===== src/rtl/vga_fb_scaler_reader.sv =====
// Frame-buffer read-out engine: maps screen coordinates onto an up-scaled, letterboxed
// source frame, issues registered reads into the front buffer, converts the returned
// pixel to 4-bit VGA channels and delays the sync/enable strobes to stay aligned with RGB.
// Row base addresses are tracked incrementally, so y_pixel is expected to follow a raster
// order (same line, next line, or back to line 0).
module vga_fb_scaler_reader #(
   parameter int unsigned SRC_W       = 320,
   parameter int unsigned SRC_H       = 240,
   parameter int unsigned SCALE_SHIFT = 1,
   parameter int unsigned V_ACTIVE    = 480,
   parameter int unsigned RD_LAT      = 1,
   parameter int unsigned ADDR_W      = 18,
   parameter logic [11:0] BORDER_RGB  = 12'h000
) (
   input  logic              clk,
   input  logic              reset_n,
   input  logic              pix_en,
   input  logic              DE,
   input  logic [9:0]        x_pixel,
   input  logic [9:0]        y_pixel,
   input  logic              h_sync,
   input  logic              v_sync,
   input  logic [1:0]        fmt_sel,
   input  logic              swap_req,
   output logic              den,
   output logic [ADDR_W-1:0] rAddr,
   input  logic [15:0]       rData,
   output logic              front_idx,
   output logic              swap_ack,
   output logic              de_out,
   output logic              hs_out,
   output logic              vs_out,
   output logic [3:0]        r_port,
   output logic [3:0]        g_port,
   output logic [3:0]        b_port
);

   localparam int unsigned       Stages    = RD_LAT + 1;
   localparam logic [10:0]       SrcWC     = 11'(SRC_W);
   localparam logic [10:0]       SrcHC     = 11'(SRC_H);
   localparam logic [9:0]        SwapLine  = 10'(V_ACTIVE);
   localparam logic [ADDR_W-1:0] RowStride = ADDR_W'(SRC_W);
   localparam logic [ADDR_W-1:0] FrameSize = ADDR_W'(SRC_W * SRC_H);

   // One delay-line word per pixel tick; idle value matches the reset state of the outputs.
   typedef struct packed {
      logic       fv;
      logic       win;
      logic       de;
      logic       hs;
      logic       vs;
      logic [2:0] bar;
   } dly_t;

   localparam dly_t DlyIdle = '{fv: 1'b0, win: 1'b0, de: 1'b0, hs: 1'b1, vs: 1'b1, bar: 3'b000};

   logic [9:0]        sx, sy;
   logic              frame_start, fv_eff, in_win, swap_point;
   logic [1:0]        fmt_eff;
   logic [ADDR_W-1:0] row_base_cur, addr_next;

   logic              den_q, den_d;
   logic [ADDR_W-1:0] addr_q, addr_d;
   logic              fv_q, fv_d;
   logic [1:0]        fmt_q, fmt_d;
   logic [ADDR_W-1:0] row_base_q, row_base_d;
   logic [9:0]        sy_track_q, sy_track_d;
   logic              front_q, front_d;
   logic              pending_q, pending_d;
   logic              ack_q, ack_d;

   logic [Stages*8-1:0] dly_q;
   dly_t                dly_in, dly_out;

   logic        de_out_q, hs_out_q, vs_out_q;
   logic [11:0] rgb_q, rgb_d;

   assign sx          = x_pixel >> SCALE_SHIFT;
   assign sy          = y_pixel >> SCALE_SHIFT;
   assign frame_start = DE && (x_pixel == 10'd0) && (y_pixel == 10'd0);
   // The frame-start pixel itself already belongs to the new frame.
   assign fv_eff      = fv_q || frame_start;
   assign fmt_eff     = frame_start ? fmt_sel : fmt_q;
   assign in_win      = DE && fv_eff && ({1'b0, sx} < SrcWC) && ({1'b0, sy} < SrcHC);
   assign swap_point  = (y_pixel == SwapLine) && (x_pixel == 10'd0);

   // Row base follows sy by restarting at 0 or stepping one source row at a time.
   always_comb begin
      if (sy == 10'd0) begin
         row_base_cur = '0;
      end else if (sy == sy_track_q + 10'd1) begin
         row_base_cur = row_base_q + RowStride;
      end else begin
         row_base_cur = row_base_q;
      end
      addr_next = (front_q ? FrameSize : '0) + row_base_cur + ADDR_W'(sx);
   end

   // Next state of the address front end, frame tracking and buffer swap.
   always_comb begin
      den_d      = den_q;
      addr_d     = addr_q;
      fv_d       = fv_q;
      fmt_d      = fmt_q;
      row_base_d = row_base_q;
      sy_track_d = sy_track_q;
      front_d    = front_q;
      pending_d  = pending_q || swap_req;
      ack_d      = 1'b0;
      if (pix_en) begin
         den_d      = in_win && (fmt_eff != 2'd3);
         if (den_d) begin
            addr_d = addr_next;
         end
         fv_d       = fv_eff;
         fmt_d      = fmt_eff;
         row_base_d = row_base_cur;
         sy_track_d = sy;
         if (swap_point && (pending_q || swap_req)) begin
            front_d   = ~front_q;
            pending_d = 1'b0;
            ack_d     = 1'b1;
         end
      end
   end

   // Front-end state registers.
   always_ff @(posedge clk) begin
      if (!reset_n) begin
         den_q      <= 1'b0;
         addr_q     <= '0;
         fv_q       <= 1'b0;
         fmt_q      <= 2'd0;
         row_base_q <= '0;
         sy_track_q <= 10'd0;
         front_q    <= 1'b0;
         pending_q  <= 1'b0;
         ack_q      <= 1'b0;
      end else begin
         den_q      <= den_d;
         addr_q     <= addr_d;
         fv_q       <= fv_d;
         fmt_q      <= fmt_d;
         row_base_q <= row_base_d;
         sy_track_q <= sy_track_d;
         front_q    <= front_d;
         pending_q  <= pending_d;
         ack_q      <= ack_d;
      end
   end

   assign dly_in  = '{fv: fv_eff, win: in_win, de: DE, hs: h_sync, vs: v_sync,
                      bar: x_pixel[9:7]};
   assign dly_out = dly_q[Stages*8-1 -: 8];

   // Strobe delay line spanning the read latency plus the address register.
   always_ff @(posedge clk) begin
      if (!reset_n) begin
         dly_q <= {Stages{DlyIdle}};
      end else if (pix_en) begin
         dly_q <= {dly_q[(Stages-1)*8-1:0], dly_in};
      end
   end

   // Pixel conversion for the word that leaves the delay line.
   always_comb begin
      rgb_d = 12'h000;
      if (dly_out.de && dly_out.fv) begin
         if (!dly_out.win) begin
            rgb_d = BORDER_RGB;
         end else begin
            case (fmt_q)
               2'd0:    rgb_d = {rData[15:12], rData[10:7], rData[4:1]};
               2'd1:    rgb_d = rData[11:0];
               2'd2:    rgb_d = {rData[7:4], rData[7:4], rData[7:4]};
               default: rgb_d = {{4{dly_out.bar[2]}}, {4{dly_out.bar[1]}}, {4{dly_out.bar[0]}}};
            endcase
         end
      end
   end

   // Output registers.
   always_ff @(posedge clk) begin
      if (!reset_n) begin
         de_out_q <= 1'b0;
         hs_out_q <= 1'b1;
         vs_out_q <= 1'b1;
         rgb_q    <= 12'h000;
      end else if (pix_en) begin
         de_out_q <= dly_out.de;
         hs_out_q <= dly_out.hs;
         vs_out_q <= dly_out.vs;
         rgb_q    <= rgb_d;
      end
   end

   assign den       = den_q;
   assign rAddr     = addr_q;
   assign front_idx = front_q;
   assign swap_ack  = ack_q;
   assign de_out    = de_out_q;
   assign hs_out    = hs_out_q;
   assign vs_out    = vs_out_q;
   assign r_port    = rgb_q[11:8];
   assign g_port    = rgb_q[7:4];
   assign b_port    = rgb_q[3:0];

endmodule


===== config.mk =====
export PLATFORM = asap7
export DESIGN_NAME = vga_fb_scaler_reader
export DESIGN_NICKNAME = d
export VERILOG_FILES = /design/src/rtl/vga_fb_scaler_reader.sv
export SDC_FILE = /design/constraint.sdc
export NUM_CORES = 1
export LEC_CHECK = 0
export ABC_AREA = 0
export BUFFER_PORTS_ARGS = -buffer_cell BUFx2_ASAP7_75t_R
export CAP_MARGIN = 0
export CORE_ASPECT_RATIO = 0.7
export CORE_MARGIN = 1
export CORE_UTILIZATION = 40
export CORNER = BC
export DETAILED_ROUTE_END_ITERATION = 6
export PLACE_DENSITY = 0.63
export SLEW_MARGIN = 20
export SYNTH_ARGS = -nofsm -noshare
export SYNTH_HDL_FRONTEND = slang
export SYNTH_SLANG_ARGS = --single-unit

===== constraint.sdc =====
# times in ps, capacitances in fF
create_clock -name clk -period 930 [get_ports clk]
set_input_delay 93 -clock clk [delete_from_list [all_inputs] [get_ports clk]]
set_output_delay 93 -clock clk [all_outputs]
set_load 0.5 [all_outputs]

; Word-level counts from Yosys, hierarchy flattened
; Index checks and enable logic that the tools add are counted.
[classes]
addsub = 4
magnitude_cmp = 2
n_eq_ne = 5
muxes = 10
n_bitwise = 1
n_reduce_logical = 18
[op_table]
columns = cell, n
row1 = 18-bit 2-to-1 mux, 2
row2 = 12-bit one-hot mux with 3 select lines, 1
row3 = 10-bit zero test, 3
row4 = 12-bit 2-to-1 mux, 2
row5 = 17-bit by 18-bit adder with 18-bit output, 1
row6 = 18-bit by 9-bit adder with 18-bit output, 1
row7 = "18-bit by 9-bit adder with 18-bit output, second input constant", 1
row8 = 17-bit 2-to-1 mux, 1
row9 = "9-bit by 1-bit adder with 10-bit output, second input constant", 1
row10 = "10-bit by 9-bit equality test with 1-bit output, second input constant", 1
row11 = 9-bit by 10-bit equality test with 1-bit output, 1
row12 = 1-bit logical AND, 9
row13 = "9-bit by 8-bit less-than comparator with 1-bit output, second input constant", 1
row14 = "9-bit less-than comparator, second input constant", 1
row15 = 2-bit AND reduction, 3
row16 = 1-bit 2-to-1 mux, 3
row17 = "2-bit by 1-bit equality test with 1-bit output, second input constant", 1
row18 = "2-bit equality test, second input constant", 1
row19 = 2-bit zero test, 1
row20 = 1-bit logical OR, 2
row21 = 2-bit 2-to-1 mux, 1
row22 = "2-bit inequality test, second input constant", 1
row23 = 1-bit NOT, 1
[word_totals]
ff_bits = 83
inputBits = 45
out_inout_bits = 36

; Logic depth before layout (Yosys ltp)
; Gate-level depths: netlist (run 1).
[logic_depth]
ltp_word = 9
mapped_depth = 15

; Worst setup path after synthesis (run 1)
; OpenSTA, ideal clock, no wires.
[synth_path]
kind = input -> register
start = input y_pixel[6]
end = register addr_q[16] (netlist: rAddr[16])
t_arrival_ps = 413.1
required_ps = 914.6
path_slack_ps = 501.5
cell_stages = 13
path_buffers = 1
path_cell_list = XOR2x2 -> OR4x1 -> OA221x2 -> OR3x1 -> OR5x1 -> BUFx3 -> OR5x1 -> OA21x2 -> OR3x2 -> XNOR2x1 -> OA211x2 -> NOR2x1 -> AND4x1
[synth_between]
elab_chain_len = 8
[synth_lines]
columns = element, line
row1 = "start, declared", 20  ; input logic [9:0] y_pixel,
row2 = branches (longest 8 deep; another with 17-bit by 18-bit adder with 18-bit output), n/a
row3 = "end signal, assigned", 141  ; addr_q <= addr_d;
row4 = "end, declared", 63  ; logic [ADDR_W-1:0] addr_q, addr_d;
; Several ways; the timed one is not identified.
; A chain may end at the register's enable or synchronous reset.

; Worst setup path after layout (run 1)
[layout_path]
start = register sy_track_q[2]
end = register addr_q[16] (netlist: rAddr[16])
[layout_between]
elab_chain_len = 6
[layout_lines]
columns = element, line
row1 = "start, declared", 67  ; logic [9:0] sy_track_q, sy_track_d;
row2 = "start signal, assigned", 145  ; sy_track_q <= sy_track_d;
row3 = 9-bit by 1-bit adder with 10-bit output, 91  ; end else if (sy == sy_track_q + 10'd1) begin
row4 = 9-bit by 10-bit equality test with 1-bit output, 91
row5 = 18-bit 2-to-1 mux, 91
row6 = 18-bit 2-to-1 mux, 89  ; if (sy == 10'd0) begin
row7 = 17-bit by 18-bit adder with 18-bit output, 96  ; addr_next = (front_q ? FrameSize : '0) + row_base_cur + ADDR_W'(sx);
row8 = 18-bit by 9-bit adder with 18-bit output, 96
; Every way passes these cells.

==> flow_metrics.py, run 1 <==
metrics = {
    "layout": {
        "nets": 764,
        "stdcell_count": 808,
        "area_delta_synth_final_pct": 9.856,
        "fill_cells": 991,
        "num_antenna_cells": 0,
        "drive_above_1_share": 0.3837,
    },
    "clock_tree": {
        "path_clk_slew_ps": 22,
        "cts_made_buffers": 9,
        "cts_sinks": 82,
        "cts_resized": 0,
        "hold_buffers": 0,
        "htree_levels": 3,
        "cts-root-buf": "BUFx4",
        "clk_latency_ps": 53,
        "cts_tree": "built",
        "clock_path_buffers": 2,
        "cts_setup_buffers": 0,
    },
    "global_route": {
        "grt-ovfl-total": 0,
        "m4_usage": 0.02744,
        "grt_pass1_vias": 5297,
        "grt_first_pass_wirelength_mm": 2.599,
        "grt_max_degree": 76,
        "grt_usage": 0.07745,
        "use_m2": 0.2006,
        "grtUsagem3": 0.1303,
        "top_usage_layer": "M2",
    },
    "power_and_ir_drop": {
        "p_per_area_mw_per_mm2": 3224,
        "leakage_nw": 56.02,
        "power_w": 0.0002776,
        "irDropWorstVdd_uv": 1504,
    },
    "detailed_routing": {
        "remaining_drc_errors": 0,
        "dr.pass1.iters": 4,
        "post_drt_via_cell_ratio": 7.308,
        "detail-route-antenna-nets": 0,
        "drt-wirelength-per-cell_microns": 2.014,
        "via_count": 5905,
        "drt_iter0_markers": 198,
        "wirelength_mm": 1.627,
    },
    "sta": {
        "hold_viol_final": 0,
        "grt_setup_unrepaired": "no",
        "clock_skew_ps": 4.935,
        "slew_headroom": 0.2686,
        "worst-slew-pin-transition_ps": 234.0,
        "period_needed_ps": 437.6,
        "slew_violations": 0,
        "post-route-period-util": 0.4705,
        "fmax_ghz": 2.285,
        "setup_violations": 0,
        "fin_tns_setup_ps": 0,
    },
    "die": {
        "fp.dieH_microns": 13.71,
        "die_x_microns": 18.73,
        "core_region_area_sq_um": 193.7,
        "rows": 43,
        "start_util": 0.4047,
        "pin_count": 81,
        "dieArea_sq_um": 256.9,
    },
    "critical_path": {
        "r2r_cells": 12,
        "end_kind": "flip-flop",
        "worstPathRequired_ps": 974,
        "critPathLaunchType": "flip-flop",
        "r2r_end": "rAddr[16]",
        "crit_fanout": 9,
        "regToRegStartpoint": "sy_track_q[2]",
        "crit_type": "flip-flop to flip-flop",
        "regToRegSetupSlack_ps": 492,
        "arrival_ps": 481,
    },
    "synthesis": {
        "ys_types": 37,
        "synth_top_area_share": 0.3050,
        "ys_warn_count": 1,
        "yosys-top-cells-area": "DFFHQNx1, OA211x2, NAND2x1, XNOR2x2, INVx1",
        "netlist_area_sq_um": 78.40,
        "synth_async_sr_flop_share": 0,
        "syn_inst": 664,
        "synth.avg_cell_area_sq_um": 0.1181,
        "yosysTopAreaCell": "DFFHQNx1",
        "synthesis.nets": 711,
        "synth_seq_cells": 82,
        "ys.flop_type": "DFFHQNx1",
        "synth_seq_area_share": 0.3050,
    },
    "place": {
        "hpwl_mm": 1.207,
        "place_inst": 792,
        "routabilityCongestion": 0.5559,
        "port_buffers": 80,
    },
    "outcome": {
        "outcome": "complete, no violations",
    },
    "hold_path": {
        "holdPathEnd": "dly_q[7]",
        "min_delay_path_depth": 1,
        "worstHoldStart": "dly_q[7]",
        "holdCritPathClass": "flip-flop to flip-flop",
    },
    "run": {
        "maxCapViolations": 0,
    },
}
sequential cells by signal, summed over array words and instances (netlist names):
name,cells
fmt_q,2
den,1
dly_q,16
rAddr,18
hs_out,1
row_base_q,18
de_out,1
front_idx,1
pending_q,1
swap_ack,1
rgb_q,12
sy_track_q,9
vs_out,1
metrics by stage:
step / cell area (sq um) / utilization / setup slack [ps] / hold WS (ps)
after floorplan: 78.40 / - / 501.5 / 38.29
after global placement: 83.97 / 0.4334 / 461.5 / 40.10
after detailed placement: 83.97 / 0.4334 / 454.5 / 40.31
after CTS: 86.12 / 0.4446 / 494.6 / 40.61
after global routing: 86.12 / 0.4446 / 482.4 / 42.92
final: 86.12 / 0.4446 / 492.4 / 40.15
synthesized netlist by cell type (2+ instances only):
cell type	number
MAJx2	4
BUFx2	38
XOR2x2	6
AOI211x1	4
AO21x1	34
NOR3x1	4
AND5x1	5
NOR2x1	30
AO22x1	2
OA211x2	70
OR5x1	8
INVx1	105
FAx1	2
OR3x1	25
OR4x1	21
AND2x2	18
DFFHQNx1	82
NAND2x1	72
AND3x1	19
AOI21x1	7
OAI21x1	8
AO32x1	3
XNOR2x2	30
AND4x1	8
OA21x2	34
OR2x2	12
XNOR2x1	3
area by class of cell:
type	count	area, sq um	share of cell area
Sequential cell	82	23.91	0.2776
Tap cell	86	2.508	0.02912
Inverter	105	4.593	0.05333
Clock inverter	7	1.239	0.01439
Multi-Input combinational cell	438	47.04	0.5461
Timing Repair Buffer	81	5.919	0.06873
Clock buffer	9	0.9185	0.01067
cell families (layout without fill, tap and decap cells):
family          Yosys count  after routing  share of synthesized area
simple gates            224            224                     0.2650
compound gates          169            169                     0.2427
xor+xnor                 39             39                    0.08034
fa+ha+maj                 6              6                    0.01190
flops                    82             82                     0.3050
buf+inv                 144            202                    0.09503
worst max path at each step:
stage,start,to,slack (ps),cells after the start
final,sy_track_q[2],rAddr[16],492,12
after global routing,sy_track_q[2],rAddr[16],482,12
after CTS,sy_track_q[2],rAddr[16],495,12
after detailed placement,x_pixel[9],rAddr[16],455,11
after global placement,x_pixel[9],rAddr[16],462,11
after floorplan,y_pixel[6],rAddr[16],502,13
power by group:
group / switching [W] / internal, W
Sequential: 0.00000476 / 0.000136
Clock: 0.0000599 / 0.0000308
Combinational: 0.0000227 / 0.0000236
metal layers:
layer | routed length, microns | part of all wire
M2 | 734 | 0.45
M3 | 686 | 0.42
M4 | 146 | 0.090
M5 | 60 | 0.037
M6 | 0 | 0
M7 | 0 | 0
worst max-delay path: stages, from the launching register on:
cell and delay [ps]:
DFFHQNx1 52, OR4x1 42, OR3x1 31, XNOR2x1 18, OR5x1 45, OR5x1 55, OR5x1 46, OA21x2 21
OR3x2 30, XNOR2x1 22, OA211x2 33, NOR2x1 8, AND4x1 22
cell usage in the layout (no fill, tap or decap), types with 25 or more instances in the layout:
cell type	Yosys	routed
INVx1	105	105
DFFHQNx1	82	82
BUFx2	38	80
NAND2x1	72	72
OA211x2	70	70
OA21x2	34	34
AO21x1	34	34
NOR2x1	30	30
XNOR2x2	30	30
OR3x1	25	25
Note: power is estimated with default switching activity, not from simulation.
==> inputs of run 2 (changes only) <==
Clock period 930 ps to 404 ps, I/O delays scaled along.
==> run 2 against run 1 <==
  * First-iteration DRC count fell by 39%
  * Clock power rose to 3.0 times the previous value
  * Sequential share of layout area fell by 0.77 points
  * Largest cell class unchanged
==> flow_metrics.py, run 2 (synthesized netlist as in run 1, its figures left out) <==
metrics = {
    "die": {
        "pin_count": 81,
        "dieArea_sq_um": 256.9,
        "die_x_microns": 18.73,
        "rows": 43,
        "start_util": 0.4047,
        "core_region_area_sq_um": 193.7,
        "fp.dieH_microns": 13.71,
    },
    "clock_tree": {
        "cts_setup_buffers": 0,
        "hold_buffers": 0,
        "clk_latency_ps": 51,
        "clock_path_buffers": 2,
        "path_clk_slew_ps": 22,
        "cts_resized": 0,
        "cts_tree": "built",
        "cts_made_buffers": 9,
        "htree_levels": 3,
        "cts-root-buf": "BUFx4",
        "cts_sinks": 82,
    },
    "critical_path": {
        "crit_top_cell": "OR4x1",
        "worstPathRequired_ps": 456,
        "timing.critical_path.buf_inv": 1,
        "crit_type": "flip-flop to flip-flop",
        "end_kind": "flip-flop",
        "critPathLaunchType": "flip-flop",
        "r2r_cells": 13,
        "worst-path-stages": 13,
        "crit_fanout": 8,
        "cpMaxStageDelayCell": "DFFHQNx1",
        "regToRegSetupSlack_ps": 20,
        "cpPeakStageDelay_ps": 41,
        "arrival_ps": 436,
        "crit_chain": "OR4x1 -> OR4x1 -> XNOR2x1 -> OR3x1 -> OR5x1 -> BUFx3 -> OR4x1 -> XNOR2x2 -> OR2x2 -> OR5x1 -> OA22x2 -> AND4x1 -> OR3x1",
        "cp_top_family": "simple AND/OR/NAND/NOR gates",
    },
    "global_route": {
        "grt_max_degree": 75,
        "grt_pass1_vias": 5385,
        "grt_usage": 0.07641,
        "grt-ovfl-total": 0,
        "grt_first_pass_wirelength_mm": 2.558,
    },
    "outcome": {
        "outcome": "complete, no violations",
    },
    "sta": {
        "worst-slew-pin-transition_ps": 149.7,
        "slew_headroom": 0.5321,
        "clock_skew_ps": 3.565,
        "fmax_ghz": 2.601,
        "hold_viol_final": 0,
        "grt_setup_unrepaired": "no",
        "period_needed_ps": 384.5,
        "slew_violations": 0,
        "fin_tns_setup_ps": 0,
        "post-route-period-util": 0.9517,
        "setup_violations": 0,
    },
    "detailed_routing": {
        "wl_m3_microns": 675,
        "via_count": 5876,
        "dr.pass1.iters": 4,
        "detail-route-antenna-nets": 0,
        "remaining_drc_errors": 0,
        "drt_iter0_markers": 121,
        "post_drt_via_cell_ratio": 7.140,
        "drt-wirelength-per-cell_microns": 1.937,
        "wl_m4_microns": 136,
        "wl_m2_microns": 722,
        "wirelength_mm": 1.594,
    },
    "layout": {
        "drive_above_1_share": 0.3962,
        "layout_common_cells": "INVx1, DFFHQNx1, BUFx2",
        "final_common_cell": "INVx1",
        "stdcell_count": 823,
        "nets": 779,
        "final_area_sq_um": 88.59,
        "area_delta_synth_final_pct": 13.00,
        "num_antenna_cells": 0,
    },
    "place": {
        "routabilityCongestion": 0.5510,
        "placed_area_sq_um": 85.34,
        "place_inst": 807,
        "hpwl_mm": 1.194,
        "port_buffers": 80,
    },
    "power_and_ir_drop": {
        "irDropWorstVdd_uv": 5062,
        "leakage_nw": 58.76,
        "p_per_area_mw_per_mm2": 7929,
    },
    "hold_path": {
        "holdCritPathClass": "input port to flip-flop",
        "min_delay_path_depth": 3,
    },
    "run": {
        "maxCapViolations": 0,
    },
}
## run 2: final timing paths
check,from,end
setup / recovery,sy_track_q[3],rAddr[17]
setup reg to reg,sy_track_q[3],rAddr[17]
hold reg to reg,dly_q[7],dly_q[7]
hold / removal,y_pixel[9],sy_track_q[8]
## run 2: metal layers
layer,up-vias,track usage,part of all wire
M1,2392,-,-
M2,3117,0.1961,0.45
M3,305,0.1290,0.42
M4,62,0.02574,0.085
M5,0,0.02668,0.038
M6,0,0,0
M7,-,0,0
## run 2: worst reg2reg max path, stage delays in order (launching register included)
cell,delay [ps]
DFFHQNx1,41
OR4x1,39
OR4x1,40
XNOR2x1,22
OR3x1,24
OR5x1,37
BUFx3,21
OR4x1,34
XNOR2x2,21
OR2x2,23
OR5x1,31
OA22x2,21
AND4x1,13
OR3x1,19
## run 2: final cells by class
cell class | count | area, sq um
clock buffer | 11 | 1.793
sequential | 82 | 23.91
inverter | 105 | 4.593
timing repair buffer | 96 | 7.290
fill | 979 | 105.1
multi-input combinational | 438 | 47.04
tap | 86 | 2.508
clock inverter | 5 | 1.458
## run 2: report_power, final
group          internal (W)  total, W  leakage [nW]  switching (W)
clock network      0.000133  0.000270          2.16       0.000137
logic             0.0000562  0.000110          43.4      0.0000542
registers          0.000313  0.000322          13.2     0.00000925
## run 2: stage by stage
stage	hold WS [ps]	utilization	worst slack (ps)	power, W
floorplan	38.29	-	0.5994	0.0004196
global placement	39.53	0.4405	19.51	0.0004431
detailed placement	40.53	0.4405	17.40	0.0004441
CTS	5.726	0.4573	20.35	0.0007054
global route	5.238	0.4573	10.26	0.0007197
finish	7.817	0.4573	19.52	0.0007024
